`config.mk`:
```
export PLATFORM = ihp-sg13g2
export DESIGN_NAME = truth_table_sequencer_flat
export DESIGN_NICKNAME = d
export VERILOG_FILES = /design/src/rtl/truth_table_sequencer_if.sv /design/src/rtl/truth_table_sequencer.sv /design/src/flat_wrapper.sv
export SDC_FILE = /design/constraint.sdc
export NUM_CORES = 1
export LEC_CHECK = 0
export ABC_AREA = 1
export BUFFER_PORTS_ARGS = -buffer_cell sg13g2_buf_2
export CAP_MARGIN = 20
export CORE_UTILIZATION = 52
export CTS_CLUSTER_DIAMETER = 50
export DETAILED_ROUTE_END_ITERATION = 6
export PLACE_DENSITY = 0.78
export SLEW_MARGIN = 20
export SYNTH_ARGS = -nofsm -noshare
export SYNTH_HDL_FRONTEND = slang
export SYNTH_SLANG_ARGS = --single-unit
```
`constraint.sdc`:
```
create_clock -name clk -period 1.62 [get_ports clk]
set_clock_uncertainty 0.05 [all_clocks]
set_input_delay 0.405 -clock clk [delete_from_list [all_inputs] [get_ports clk]]
set_output_delay 0.405 -clock clk [all_outputs]
set_load 0.01 [all_outputs]
```
`src/rtl/truth_table_sequencer_if.sv`:
```
// Control/status and gate-facing signals of the truth-table sequencer.
// valid/ready style does not apply: start/abort are level-sampled, done is a one-cycle pulse.
interface truth_table_sequencer_if #(
   parameter int N_IN = 3
) ();
   logic                 start;
   logic                 abort;
   logic [N_IN-1:0]      dut_in;
   logic                 dut_out;
   logic                 busy;
   logic                 done;
   logic                 pass;
   logic [2**N_IN-1:0]   table_q;
   logic [N_IN:0]        err_cnt;
   logic [N_IN-1:0]      fail_idx;
   logic [1:0]           state_dbg;

   modport slave (
      input  start, abort, dut_out,
      output dut_in, busy, done, pass, table_q, err_cnt, fail_idx, state_dbg
   );

   modport master (
      output start, abort, dut_out,
      input  dut_in, busy, done, pass, table_q, err_cnt, fail_idx, state_dbg
   );
endinterface

```
`src/rtl/truth_table_sequencer.sv`:
```
// Walks a combinational gate through all input vectors, captures its truth table and
// compares it against EXPECTED, reporting pass, mismatch count and first failing index.
module truth_table_sequencer #(
   parameter int                  N_IN     = 3,
   parameter int                  SETTLE   = 2,
   parameter logic [2**N_IN-1:0]  EXPECTED = 8'h7F
) (
   input  logic                    clk,
   input  logic                    rst_n,
   truth_table_sequencer_if.slave  bus
);
   localparam int NV = 2**N_IN;
   localparam int CW = (SETTLE > 1) ? $clog2(SETTLE) : 1;

   typedef enum logic [1:0] {S_IDLE, S_SETTLE, S_SAMPLE, S_DONE} state_t;

   state_t            r_state;
   state_t            w_next;
   logic [N_IN-1:0]   r_vec;
   logic [CW-1:0]     r_cnt;
   logic [NV-1:0]     r_table;
   logic [N_IN:0]     r_err;
   logic [N_IN-1:0]   r_fail;
   logic              r_pass;

   logic              w_mismatch;
   logic [N_IN:0]     w_err_inc;
   logic              w_last;
   logic              w_drive;

   assign w_mismatch = (bus.dut_out != EXPECTED[r_vec]);
   assign w_err_inc  = r_err + (N_IN+1)'(w_mismatch);
   assign w_last     = (r_vec == N_IN'(NV-1));
   assign w_drive    = (r_state == S_SETTLE) || (r_state == S_SAMPLE);

   always_ff @(posedge clk or negedge rst_n) begin
      if (!rst_n) r_state <= S_IDLE;
      else        r_state <= w_next;
   end

   // abort overrides every transition, including a start seen in the same cycle
   always_comb begin
      w_next = r_state;
      if (bus.abort) begin
         w_next = S_IDLE;
      end else begin
         case (r_state)
            S_IDLE:   if (bus.start) w_next = S_SETTLE;
            S_SETTLE: if (r_cnt == '0) w_next = S_SAMPLE;
            S_SAMPLE: w_next = w_last ? S_DONE : S_SETTLE;
            S_DONE:   w_next = S_IDLE;
            default:  w_next = S_IDLE;
         endcase
      end
   end

   always_ff @(posedge clk or negedge rst_n) begin
      if (!rst_n) begin
         r_vec   <= '0;
         r_cnt   <= '0;
         r_table <= '0;
         r_err   <= '0;
         r_fail  <= '0;
         r_pass  <= 1'b0;
      end else if (!bus.abort) begin
         case (r_state)
            S_IDLE: begin
               if (bus.start) begin
                  r_vec   <= '0;
                  r_cnt   <= CW'(SETTLE-1);
                  r_table <= '0;
                  r_err   <= '0;
                  r_fail  <= '0;
                  r_pass  <= 1'b0;
               end
            end
            S_SETTLE: begin
               if (r_cnt != '0) r_cnt <= r_cnt - CW'(1);
            end
            S_SAMPLE: begin
               r_table[r_vec] <= bus.dut_out;
               if (w_mismatch) begin
                  r_err <= w_err_inc;
                  if (r_err == '0) r_fail <= r_vec;
               end
               // pass is registered here so it is already valid in the done cycle
               if (w_last) begin
                  r_pass <= (w_err_inc == '0);
               end else begin
                  r_vec <= r_vec + N_IN'(1);
                  r_cnt <= CW'(SETTLE-1);
               end
            end
            default: ;
         endcase
      end
   end

   assign bus.dut_in    = w_drive ? r_vec : '0;
   assign bus.busy      = w_drive;
   assign bus.done      = (r_state == S_DONE);
   assign bus.pass      = r_pass;
   assign bus.table_q   = r_table;
   assign bus.err_cnt   = r_err;
   assign bus.fail_idx  = r_fail;
   assign bus.state_dbg = r_state;
endmodule

```
`src/flat_wrapper.sv`:
```
// flat-port wrapper written by rule: the top's interface ports become plain ports
module truth_table_sequencer_flat 
#(
   parameter int                  N_IN     = 3,
   parameter int                  SETTLE   = 2,
   parameter logic [2**N_IN-1:0]  EXPECTED = 8'h7F
)
  (clk, rst_n, bus_start, bus_abort, bus_dut_out, bus_dut_in, bus_busy, bus_done, bus_pass, bus_table_q, bus_err_cnt, bus_fail_idx, bus_state_dbg);
  truth_table_sequencer_if #(.N_IN(N_IN)) bus_i ();
  input  logic clk;
  input  logic rst_n;
  input wire logic [$bits(bus_i.start)-1:0] bus_start;
  input wire logic [$bits(bus_i.abort)-1:0] bus_abort;
  input wire logic [$bits(bus_i.dut_out)-1:0] bus_dut_out;
  output wire logic [$bits(bus_i.dut_in)-1:0] bus_dut_in;
  output wire logic [$bits(bus_i.busy)-1:0] bus_busy;
  output wire logic [$bits(bus_i.done)-1:0] bus_done;
  output wire logic [$bits(bus_i.pass)-1:0] bus_pass;
  output wire logic [$bits(bus_i.table_q)-1:0] bus_table_q;
  output wire logic [$bits(bus_i.err_cnt)-1:0] bus_err_cnt;
  output wire logic [$bits(bus_i.fail_idx)-1:0] bus_fail_idx;
  output wire logic [$bits(bus_i.state_dbg)-1:0] bus_state_dbg;
  assign bus_i.start = bus_start;
  assign bus_i.abort = bus_abort;
  assign bus_i.dut_out = bus_dut_out;
  assign bus_dut_in = bus_i.dut_in;
  assign bus_busy = bus_i.busy;
  assign bus_done = bus_i.done;
  assign bus_pass = bus_i.pass;
  assign bus_table_q = bus_i.table_q;
  assign bus_err_cnt = bus_i.err_cnt;
  assign bus_fail_idx = bus_i.fail_idx;
  assign bus_state_dbg = bus_i.state_dbg;
  truth_table_sequencer #(.N_IN(N_IN), .SETTLE(SETTLE), .EXPECTED(EXPECTED)) u_core (.clk(clk), .rst_n(rst_n), .bus(bus_i));
endmodule
```
== Word level (Yosys, flattened, before mapping) ==
Memories as Yosys holds them, arrays and structs flattened.
Cells that the tools add are included.

* Bits in registers: 22
* Bits in read-only memories: 8
* Input port bits: 5
* Output and inout port bits: 23
* Word-level logic and storage cells: 68
* Memories kept: 1

* Add/sub/neg operators: 3
* Order comparisons: 2
* Eq/ne operators: 12
* Mux-type cells: 28
* Bitwise logic cells: 1
* Reductions and logical operators: 14

{| class="wikitable"
|+ Memories
! memory !! depth !! bits a word !! read ports !! clocked after memory_dff !! wr ports !! line !! RTL
|-
| (name not given) || 8 || 1 || 1 || 0 || 0 || truth_table_sequencer.sv:31 || <nowiki>assign w_mismatch = (bus.dut_out != EXPECTED[r_vec]);</nowiki>
|}

{| class="wikitable"
|+ Operators with widths
! kind !! number
|-
| 8-bit one-hot mux with 2 select lines || 1
|-
| 4-bit AND reduction || 4
|-
| 3-bit two-way mux || 5
|-
| 3-bit one-hot mux with 2 select lines || 2
|-
| 8-bit bitwise mux || 1
|-
| 4-bit zero test || 2
|-
| 2-bit two-way mux || 4
|-
| 4-bit two-way mux || 2
|-
| 8-bit two-way mux || 1
|-
| 2-bit one-hot mux with 4 select lines || 1
|-
| 4-bit one-hot mux with 2 select lines || 1
|-
| 1-bit two-way mux || 7
|-
| 2-bit != test, second input constant || 3
|-
| 3-bit != test, second input constant || 2
|-
| 5-bit AND reduction || 1
|-
| 4-bit by 1-bit adder with 4-bit output || 1
|-
| 2-bit == test, second input constant || 2
|-
| 3-bit by 4-bit < comparator with 1-bit output, second input constant || 1
|-
| 2-bit by 1-bit != test with 1-bit output, second input constant || 2
|-
| 3-bit by 1-bit adder with 3-bit output, second input constant || 1
|-
| 1-bit demux with 3-bit select || 1
|-
| 3-bit == test, second input constant || 1
|-
| 3-bit by 1-bit greater-or-equal comparator with 1-bit output, second input constant || 1
|-
| 1-bit one-hot mux with 3 select lines || 1
|-
| 12 further kinds || 12
|}

== Longest topological paths before layout ==
Gate-level depths: netlist of run 1.

* Word-level depth: 7
* Mapped depth: 11
* Mapped depth without buffers: 11

== Least setup slack after synthesis of run 1 ==
No wires, ideal clock.

* Path type: in2reg
* Start: input bus_start
* End: register u_core.r_fail[2] (netlist: u_core.bus.fail_idx[2])
* Data arrival time: 1.098 ns
* Required time: 1.448 ns
* Path slack: 0.350 ns
* Cell stages on the path: 5
* Cell sequence: nor2_2 > nor3_2 > o21ai_1 > nor2b_2 > mux2_1

* Cells in the longest elaborated chain, start to end: 2

{| class="wikitable"
|+ RTL lines
! item !! line !! RTL
|-
| start, declared || flat_wrapper.sv:12 || <nowiki>input wire logic [$bits(bus_i.start)-1:0] bus_start;</nowiki>
|-
| 2-bit != test (no line) || - ||
|-
| 5-bit AND reduction (no line) || - ||
|-
| end signal, assigned || truth_table_sequencer.sv:84 || <nowiki>if (r_err == '0) r_fail <= r_vec;</nowiki>
|-
| end, declared || truth_table_sequencer.sv:23 || <nowiki>logic [N_IN-1:0] r_fail;</nowiki>
|}

No other way between the ends.
A chain may end at the register's enable or synchronous reset.

== Worst setup path in the final report of run 1 ==
* Start: register u_core.r_state[1] (netlist: u_core.bus.state_dbg[1])
* End: output bus_dut_in[2]

* Cells in the longest elaborated chain, start to end: 3

{| class="wikitable"
|+ RTL lines
! item !! line !! RTL
|-
| start, declared || truth_table_sequencer.sv:17 || <nowiki>state_t r_state;</nowiki>
|-
| start signal, assigned || truth_table_sequencer.sv:38 || <nowiki>else r_state <= w_next;</nowiki>
|-
| 2-bit by 1-bit == test with 1-bit output or 2-bit == test (tied branches) || truth_table_sequencer.sv:34 || <nowiki>assign w_drive = (r_state == S_SETTLE) || (r_state == S_SAMPLE);</nowiki>
|-
| 1-bit logical OR (*) || truth_table_sequencer.sv:34 ||
|-
| 3-bit two-way mux (*) || truth_table_sequencer.sv:99 || <nowiki>assign bus.dut_in = w_drive ? r_vec : '0;</nowiki>
|-
| end, declared || flat_wrapper.sv:15 || <nowiki>output wire logic [$bits(bus_i.dut_in)-1:0] bus_dut_in;</nowiki>
|}

Mark *: on every way between the ends. The rest lies on a longest branch, timed or not.

==> out/results.tsv, run 1 <==
stage	metric	value	unit
timing	hold_viol	0	
critical_path	path_depth	5	
clock_network	ctsHoldBuffers	0	
timing	final_max_slew_viol_count	0	
global_route	grt_max_degree	9	
clock_network	clk_pin_slew_worst_paths	0.07	ns
run	maxCapViolCount	0	
critical_path	cpPeakStageDelay	0.28	ns
synthesis	yosysSeqAreaShare	51.5	%
timing	relSlewSlack	90.6	%
clock_network	cts_root_buffer	buf_2	
die	core-area	3800	sq um
die	die_h	98.4	um
global_route	antenna_found_initial	0	
critical_path	critPathBufInv	2	
clock_network	cts_made_buffers	5	
timing	worst_pin_slew	0.236	ns
timing	tns	0	ns
power_and_ir_drop	p_leak	0.0961	uW
critical_path	cp_common_cell	nor2_1	
global_route	grt_pass1_wl	6430	um
timing	whs	0.251	ns
power_and_ir_drop	power_density	477	nW/um^2
drt	wl_metal2	2130	um
synthesis	synth_fp_nets	146	
timing	period_share	89.9	%
synthesis	postSynthCellCount	141	
critical_path	cp.required	1.16	ns
final_layout	nets	183	
place	finalWeightedCongestion	0.478	
critical_path	critPathArrivalTime	1.00	ns
place	placed_cells	171	
timing	setup_viol	0	
synthesis	synth_warnings	1	
clock_network	cts.sinks	22	
global_route	track_usage	6.26	%
synthesis	yosysUniqueCellTypes	21	
final_layout	syn2layout_area_growth	15.4	%
critical_path	cp_cell_sequence	inv_2, nor2_2, nor2_1, nor2_1, buf_2	
drt	drt_iter0_markers	75	
die	tapCellCount	0	
worst_hold_path	hp-class	reg2reg	
power_and_ir_drop	peakVddDrop	4.74	mV
clock_network	clockBufferDepth	2	
place	place_area	2360	sq um
drt	via_per_inst	6.00	
final_layout	stdcell_area	2410	sq um
clock_network	cts.repair.resized	0	
critical_path	crit_type	reg2out	
global_route	grt_pass1_vias	1042	
die	dieArea	9690	sq um
drt	ant_nets	0	
die	initial_core_util	55.0	%
synthesis	syn-cell-area	2090	sq um
synthesis	synth_seq_cells	22	
critical_path	crit_slowest_cell	dfrbpq_1	
drt	routed_wl	3880	um
clock_network	cts_setup_buffers	0	
critical_path	path_max_fanout	7	
final_layout	layout-drive-gt1-share	24.7	%
synthesis	synth.avg_cell_area	14.8	sq um
drt	first_pass_iters	4	
critical_path	crit_family	simple AND/OR/NAND/NOR gates	
die	num_rows	16	
die	die_w	98.4	um
drt	wl_metal3	1610	um
final_layout	instances_no_fill	178	
drt	wire_per_inst	21.8	um
drt	num_vias	1068	
run_status	status	completed	
timing	drv_fanout	0	
die	boundaryPins	28	
drt	metal4_length	105	um
worst_hold_path	hold_depth	2	
drt	drc	0	
clock_network	htreeDepth	2	
place	io_buffers	27	
critical_path	start_kind	flip-flop	
timing	period_minus_slack	1.46	ns
critical_path	setup.worst_path.end_class	output port	
timing	rsz0062_at_grt	no	
critical_path	r2r_cells	10	
clock_network	clock_latency	0.20	ns
global_route	grt_overflow	0	
place	dp_hpwl	2970	um
final_layout	antenna_cells	0	
clock_network	cts_tree	built	
timing	fmax	687	MHz
[worst register-to-register path: stages (launching register included)]
cell	delay, ns
dfrbpq_1	0.28
inv_2	0.09
nor2_2	0.15
inv_2	0.10
nor2_1	0.12
nand3_1	0.15
nor2_1	0.09
nand2_1	0.05
nor2_1	0.06
nand2_1	0.06
nand2_1	0.03
[logic make-up (layout without fill, tap and decap cells)]
| kind of cell | after synthesis | after routing | share of synthesized area (%) |
|---|---|---|---|
| flops | 22 | 22 | 51.5 |
| compound gates | 27 | 27 | 12.4 |
| buf+inv | 20 | 57 | 5.55 |
| xor+xnor | 3 | 3 | 2.08 |
| mux | 1 | 1 | 0.867 |
| simple gates | 68 | 68 | 27.6 |
[cell usage after synthesis]
library cell	count	area, sq um
nand2_1	23	167
dfrbpq_1	22	1080
inv_1	16	87.1
nor2_1	16	116
o21ai_1	12	109
a21oi_1	11	99.8
nand3_1	9	81.6
inv_2	4	29.0
nand4_1	4	43.5
nor2_2	4	43.5
nor3_1	4	36.3
nand2b_1	3	27.2
xnor2_1	3	43.5
a21o_1	2	25.4
nand2_2	2	21.8
a221oi_1	1	14.5
a22oi_1	1	10.8
mux2_1	1	18.1
nor2b_2	1	12.7
nor3_2	1	16.3
nor4_1	1	10.9
[final cells by class]
cell class                      count  area (sq um)
Inverter                           20           116
Multi-Input combinational cell     99           898
Fill cell                         207          1390
Clock buffer                        5          45.4
Sequential cell                    22          1080
Timing Repair Buffer               30           267
Clock inverter                      2          10.9
[state kept, by name, indices dropped and copies added, names as in the netlist]
signal	count
u_core.bus.table_q	8
u_core.bus.err_cnt	4
u_core.bus.fail_idx	3
u_core.r_vec	3
u_core.bus.state_dbg	2
u_core.bus.pass	1
u_core.r_cnt	1
[worst paths after layout]
| check | endpoint | slack (ns) | from |
|---|---|---|---|
| min in group asynchronous | u_core.bus.fail_idx[2] | 0.40 | rst_n |
| worst max register to register | u_core.bus.pass | 0.27 | u_core.bus.state_dbg[1] |
| worst min register to register | u_core.bus.pass | 0.25 | u_core.bus.pass |
| worst max-delay path | bus_dut_in[2] | 0.16 | u_core.bus.state_dbg[1] |
| max in group asynchronous | u_core.bus.table_q[0] | 0.81 | rst_n |
| worst min-delay path | u_core.bus.pass | 0.25 | u_core.bus.pass |
[cells in the final DEF, fill, tap and decap left out]
cell type | Yosys | layout
mux2_1 | 1 | 1
a21o_1 | 2 | 2
xnor2_1 | 3 | 3
buf_1 | 0 | 3
nor3_1 | 4 | 4
nor2b_2 | 1 | 1
dfrbpq_1 | 22 | 22
nand2_2 | 2 | 2
nand3_1 | 9 | 9
inv_2 | 4 | 4
nor4_1 | 1 | 1
a21oi_1 | 11 | 11
nand4_1 | 4 | 4
a221oi_1 | 1 | 1
nand2b_1 | 3 | 3
a22oi_1 | 1 | 1
o21ai_1 | 12 | 12
nand2_1 | 23 | 23
inv_1 | 16 | 18
nor2_1 | 16 | 16
buf_2 | 0 | 32
nor2_2 | 4 | 4
nor3_2 | 1 | 1
[report_power, final]
group	total, uW	internal, uW	switching, uW
clock network	180	65.4	114
registers	819	789	29.5
logic	153	55.9	97.3
[through the flow]
stage	util (%)	setup WS, ns	total power [uW]
finish	63.5	0.164	1150
global route	63.5	0.0465	1200
CTS	63.5	0.157	1160
detailed placement	62.0	0.256	983
global placement	62.0	0.295	979
floorplan	-	0.350	915
[metal layers]
layer / vias to the layer above / global-route usage [%] / part of all wire, %
Metal5: - / 0 / 0.70
Metal3: 23 / 9.47 / 41
Metal4: 2 / 0 / 2.7
Metal1: 559 / - / -
Metal2: 484 / 16.5 / 55
Power figures use the tool's default switching activity.
==> inputs of run 2 (changes only) <==
BUFFER_PORTS_ARGS = -buffer_cell sg13g2_buf_4   (was -buffer_cell sg13g2_buf_2)
CORE_ASPECT_RATIO = 1.1   (was unset)
CORE_UTILIZATION = 41   (was 52)
PLACE_DENSITY = unset   (was 0.78)
RECOVER_POWER = 50   (was unset)
==> run 2 against run 1 <==
  * Wire length up 1.4%
  * Register-to-register slack about the same
  * Non-clock buffer count up 3
  * Via count down 3.7%
  * Count of clock-buffer cells in the layout unchanged
  * Setup slack better by 0.054 ns
  * Global-route usage down 0.92 points
  * Highest routed layer is now Metal4
==> out/results.tsv, run 2 (synthesis results as in run 1) <==
stage	metric	value	unit	change
critical_path	r2r_start	u_core.r_vec[0]		
power_and_ir_drop	p_switching	246	uW	+1.9%
global_route	track_usage	5.34	%	-0.92 points
clock_network	clock_latency	0.19	ns	about the same
clock_network	cts.repair.resized	0		unchanged
critical_path	cp.required	1.16	ns	about the same
timing	period_minus_slack	1.40	ns	-0.0539 ns
clock_network	cts.sinks	22		unchanged
die	dieArea	11300	sq um	+17%
drt	ant_nets	0		unchanged
drt	first_pass_iters	4		unchanged
place	finalWeightedCongestion	0.469		-2.0%
place	dp_hpwl	3180	um	+7.2%
timing	rsz0062_at_grt	no		
timing	fmax	713	MHz	+3.8%
global_route	grt_max_degree	9		unchanged
power_and_ir_drop	p_int	985	uW	+8.1%
clock_network	cts_tree	built		
worst_hold_path	hold_depth	2		unchanged
drt	via_per_inst	5.69		-5.2%
clock_network	cts_made_buffers	5		unchanged
die	die_w	103	um	+4.8%
timing	worst_pin_slew	0.297	ns	+0.0607 ns
drt	wire_per_inst	21.7	um	-0.26%
power_and_ir_drop	switching_share	20.0	%	-0.97 points
worst_hold_path	hp-class	reg2reg		
final_layout	antenna_cells	0		unchanged
die	core-area	4860	sq um	+28%
final_layout	layout_commonest_cell	nand2_1		
timing	final_max_slew_viol_count	0		unchanged
power_and_ir_drop	peakVddDrop	5.51	mV	+16%
worst_hold_path	hold_end	u_core.bus.pass		
timing	whs	0.248	ns	-0.00290 ns
clock_network	clk_pin_slew_worst_paths	0.05	ns	-0.02 ns
global_route	grt_pass1_vias	1082		+3.8%
critical_path	reg2reg_slack	0.28	ns	about the same
timing	setup_ws	0.218	ns	+0.0539 ns
global_route	grt_pass1_wl	6600	um	+2.6%
timing	tns	0	ns	unchanged
critical_path	crit_type	reg2out		
worst_hold_path	hp-start	u_core.bus.pass		
final_layout	syn2layout_area_growth	23.6	%	
die	die_h	110	um	+12%
timing	drv_fanout	0		unchanged
die	tapCellCount	0		unchanged
critical_path	start_kind	flip-flop		
die	initial_core_util	43.0	%	-12 points
power_and_ir_drop	pwr-share-comb	13.7	%	+0.4 points
run	maxCapViolCount	0		unchanged
critical_path	r2r_cells	6		-4
power_and_ir_drop	p_clk_share	19.5	%	+3.9 points
power_and_ir_drop	power_density	476	nW/um^2	-0.24%
global_route	grt_overflow	0		unchanged
critical_path	critPathArrivalTime	0.95	ns	-0.05 ns
final_layout	layout-drive-gt1-share	17.7	%	-7.0 points
timing	hold_viol	0		unchanged
timing	period_share	86.5	%	-3.3 points
final_layout	largest_reg_flops	8		unchanged
power_and_ir_drop	pwr-share-seq	66.8	%	-4.3 points
place	place_area	2510	sq um	+6.5%
final_layout	most-common-layout-cells	23 x nand2_1, 22 x dfrbpq_1, 21 x buf_4		
critical_path	setup.worst_path.end_class	output port		
timing	relSlewSlack	88.2	%	-2.4 points
clock_network	htreeDepth	2		unchanged
clock_network	clockBufferDepth	2		unchanged
die	num_rows	19		+3
die	boundaryPins	28		unchanged
final_layout	fill_cells	291		+41%
final_layout	finish.utilization	53.2	%	-10 points
timing	setup_viol	0		unchanged
drt	routed_wl	3930	um	+1.4%
place	place_ws	0.217	ns	-0.0388 ns
global_route	antenna_found_initial	0		unchanged
drt	num_vias	1029		-3.7%
clock_network	cts_root_buffer	buf_4		
power_and_ir_drop	p_leak	0.152	uW	+58%
drt	drc	0		unchanged
drt	drt_iter0_markers	139		+85%
critical_path	r2r_end	u_core.bus.fail_idx[2]		
final_layout	stdcell_area	2590	sq um	+7.1%
critical_path	path_max_fanout	5		-2
run_status	status	completed		
final_layout	nets	186		+1.6%
place	io_buffers	27		unchanged
## run 2: cell count changes in the layout (fill, tap and decap cells not counted)
cell | before | now
buf_2 | 32 | 0
buf_4 | 0 | 21
dlygate4sd2_1 | 0 | 8
buf_1 | 3 | 9
nor2_1 | 16 | 17
nor2_2 | 4 | 3
## run 2: how the worst max path moves through the flow
stage                       startpoint                endpoint  cells after the start
5_1_grt        u_core.bus.state_dbg[0]           bus_dut_in[0]                      5
2_1_floorplan                bus_start  u_core.bus.fail_idx[2]                      5
3_3_place_gp               bus_dut_out  u_core.bus.fail_idx[2]                      7
4_1_cts        u_core.bus.state_dbg[1]           bus_dut_in[0]                      5
3_5_place_dp               bus_dut_out  u_core.bus.fail_idx[2]                      7
6_report       u_core.bus.state_dbg[0]           bus_dut_in[0]                      5
## run 2: metal layers
| layer | wire length, um | GRT usage, % | share of wire [%] |
|---|---|---|---|
| Metal2 | 2270 | 14.2 | 58 |
| Metal3 | 1620 | 7.94 | 41 |
| Metal4 | 34 | 0 | 0.87 |
| Metal5 | 0 | 0 | 0 |
## run 2: cell type report
cell class	count	area, sq um	area share [%]
flip-flops and latches	22	1080	41.7
clock buffers	5	72.6	2.81
repair buffers	33	414	16.0
inverters	20	116	4.49
multi-input cells	99	894	34.6
clock inverters	2	10.9	0.421
## run 2: power by group through the flow
stage	Clock, uW	Sequential, uW	Combinational (uW)
finish	240	822	168
CTS	250	824	174
global route	274	825	190
detailed placement	0	835	172
floorplan	0	833	81.4
global placement	0	832	172
## run 2: critical path, stage by stage, from the launching register on
cell	delay, ns
dfrbpq_1	0.24
inv_1	0.08
nor2_1	0.12
nor2_1	0.10
nor2_1	0.09
buf_4	0.12
## run 2: timing repair
item	4_1_cts	5_1_grt
setup buffers	0	2
setup endpoints to repair	0	1
hold buffers	0	0
## run 2: per-stage QoR
step / power [uW] / std cells
after floorplan: 915 / 141
after global placement: 1000 / 172
after detailed placement: 1010 / 172
after CTS: 1250 / 179
after global routing: 1290 / 181
final: 1230 / 181
==> inputs of run 3 (changes only) <==
clock period = 1.3 ns   (was 1.62 ns; I/O delays follow)
==> run 3 against run 2 <==
  * Global-route usage grew 0.11 points
  * Combinational power grew 39%
  * Utilization grew 2.1 points
  * Wire length grew 6.2%
  * Count of clock-buffer cells in the layout is the same
  * Sequential share of layout area shrank 1.4 points
  * Cell count grew 5.0%
  * Sequential power grew 24%
  * First-iteration DRC count shrank 36%
  * Largest cell class unchanged
==> out/results.tsv, run 3 (synthesis results as in run 1) <==
stage	metric	value	unit	change
critical_path	cpPeakStageDelay	0.21	ns	-0.03 ns
timing	setup_ws	0.0954	ns	-0.122 ns
critical_path	cp_cell_sequence	buf_2, nor2_2, nor2_2, nor2_1, buf_4		
timing	hold_viol	0		unchanged
final_layout	seq_area	1080	sq um	+0.51%
critical_path	path_max_fanout	4		-1
drt	drt_iter0_markers	89		-36%
die	die_w	103	um	unchanged
place	place_area	2580	sq um	+2.7%
final_layout	largest_reg_flops	8		unchanged
critical_path	critPathArrivalTime	0.83	ns	-0.12 ns
drt	routed_wl	4170	um	+6.2%
global_route	grt_overflow	0		unchanged
place	placed_cells	181		+5.2%
final_layout	antenna_cells	0		unchanged
run_status	status	completed		
clock_network	clockBufferDepth	2		unchanged
die	dieArea	11300	sq um	unchanged
drt	num_vias	1094		+6.3%
final_layout	stdcell_area	2690	sq um	+3.9%
final_layout	fill_cells	289		-0.69%
global_route	track_usage	5.45	%	+0.11 points
timing	tns	0	ns	unchanged
worst_hold_path	hp-class	reg2reg		
place	place_ws	0.0129	ns	-0.204 ns
drt	drc	0		unchanged
timing	fmax	830	MHz	
die	die_h	110	um	unchanged
critical_path	setup.worst_path.end_class	output port		
place	dp_hpwl	3340	um	+4.9%
final_layout	syn2layout_area_growth	28.4	%	
run	maxCapViolCount	0		unchanged
critical_path	crit_slowest_cell	dfrbpq_2		
power_and_ir_drop	peakVddDrop	5.00	mV	-9.2%
timing	final_max_slew_viol_count	0		unchanged
clock_network	ctsHoldBuffers	0		unchanged
final_layout	most-common-layout-cells	23 x nand2_1, 21 x buf_4, 19 x dfrbpq_1		
drt	via_per_inst	5.76		+1.3%
timing	worst_pin_slew	0.195	ns	-0.102 ns
die	num_rows	19		unchanged
clock_network	clk_pin_slew_worst_paths	0.05	ns	about the same
critical_path	start_kind	flip-flop		
drt	first_pass_iters	4		unchanged
clock_network	cts_made_buffers	5		unchanged
drt	wire_per_inst	22.0	um	+1.1%
final_layout	instances_no_fill	190		+5.0%
power_and_ir_drop	power_density	579	nW/um^2	+22%
final_layout	layout-drive-gt1-share	23.2	%	+5.5 points
clock_network	cts_root_buffer	buf_4		
clock_network	htreeDepth	2		unchanged
drt	ant_nets	0		unchanged
clock_network	clock_latency	0.19	ns	about the same
timing	drv_fanout	0		unchanged
die	initial_core_util	43.0	%	unchanged
global_route	grt_pass1_wl	6750	um	+2.4%
timing	relSlewSlack	92.2	%	+4.1 points
global_route	grt_max_degree	8		-1
power_and_ir_drop	power.total	1550	uW	+26%
drt	metal4_length	129	um	+280%
timing	period_minus_slack	1.20	ns	
die	boundaryPins	28		unchanged
critical_path	crit_type	reg2out		
final_layout	nets	195		+4.8%
timing	period_share	92.7	%	
clock_network	cts.sinks	22		unchanged
critical_path	cp_common_cell	nor2_2		
final_layout	multi_input_area	909	sq um	+1.6%
global_route	antenna_found_initial	0		unchanged
global_route	grt_pass1_vias	1088		+0.55%
drt	wl_metal3	1640	um	+1.2%
timing	setup_viol	0		unchanged
drt	wl_metal2	2400	um	+5.6%
place	finalWeightedCongestion	0.463		-1.2%
clock_network	cts_tree	built		
die	core-area	4860	sq um	unchanged
critical_path	cp.required	0.93	ns	-0.23 ns
final_layout	layout_commonest_cell	nand2_1		
place	io_buffers	27		unchanged
die	tapCellCount	0		unchanged
power_and_ir_drop	p_leak	0.147	uW	-3.1%
-- run 3: cell types whose count changed in the layout (fill, tap and decap cells not counted) --
cell / delta
buf_1: +3
dfrbpq_2: +3
dlygate4sd2_1: +1
buf_2: +5
nor2_1: -4
nor2_2: +4
dfrbpq_1: -3
-- run 3: cell type report --
cell class	instances	area share [%]
Clock buffer	5	2.70
Clock inverter	2	0.405
Inverter	20	4.32
Multi-Input combinational cell	99	33.8
Sequential cell	22	40.3
Timing Repair Buffer	42	18.4
-- run 3: per-layer routing --
metal,up-vias,share of wire [%],track usage [%]
Metal1,584,-,-
Metal2,476,58,15.0
Metal3,34,39,7.75
Metal4,0,3.1,0
Metal5,-,0,0
-- run 3: path summary, 6_finish.rpt --
check                                   startpoint                endpoint  slack (ns)  cells after the start
hold / removal                     u_core.bus.pass         u_core.bus.pass        0.24                      2
min in group asynchronous                    rst_n  u_core.bus.fail_idx[2]        0.38                      1
setup / recovery           u_core.bus.state_dbg[1]           bus_dut_in[1]         0.1                      5
hold reg to reg                    u_core.bus.pass         u_core.bus.pass        0.24                      2
setup reg to reg                   u_core.r_vec[0]  u_core.bus.fail_idx[2]         0.1                      8
max in group asynchronous                    rst_n   u_core.bus.table_q[1]        0.58                      2
-- run 3: worst max-delay path: cells and delay by family, from the launching register on --
family	cells	cell delay [ns]
DFF	1	0.21
buffers and inverters	2	0.20
and+or+nand+nor	3	0.23
-- run 3: power breakdown --
group | total (uW) | switching (uW) | internal (uW)
registers | 1020 | 28.2 | 992
clock network | 301 | 154 | 146
logic | 234 | 135 | 98.9
total | 1550 | 317 | 1240
-- run 3: metrics by stage --
| step | hold WS (ns) | utilization (%) |
|---|---|---|
| 6_report | 0.244 | 55.3 |
| 3_5_place_dp | 0.240 | 53.1 |
| 4_1_cts | 0.254 | 54.9 |
| 3_3_place_gp | 0.239 | 53.1 |
| 2_1_floorplan | 0.226 | - |
| 5_1_grt | 0.263 | 55.3 |
-- run 3: timing repair --
action,CTS,global route
resized for setup,2,6
setup endpoints to repair,4,12
pin swaps,0,2
setup buffers,0,2
gates cloned,0,0
hold endpoints to repair,0,0
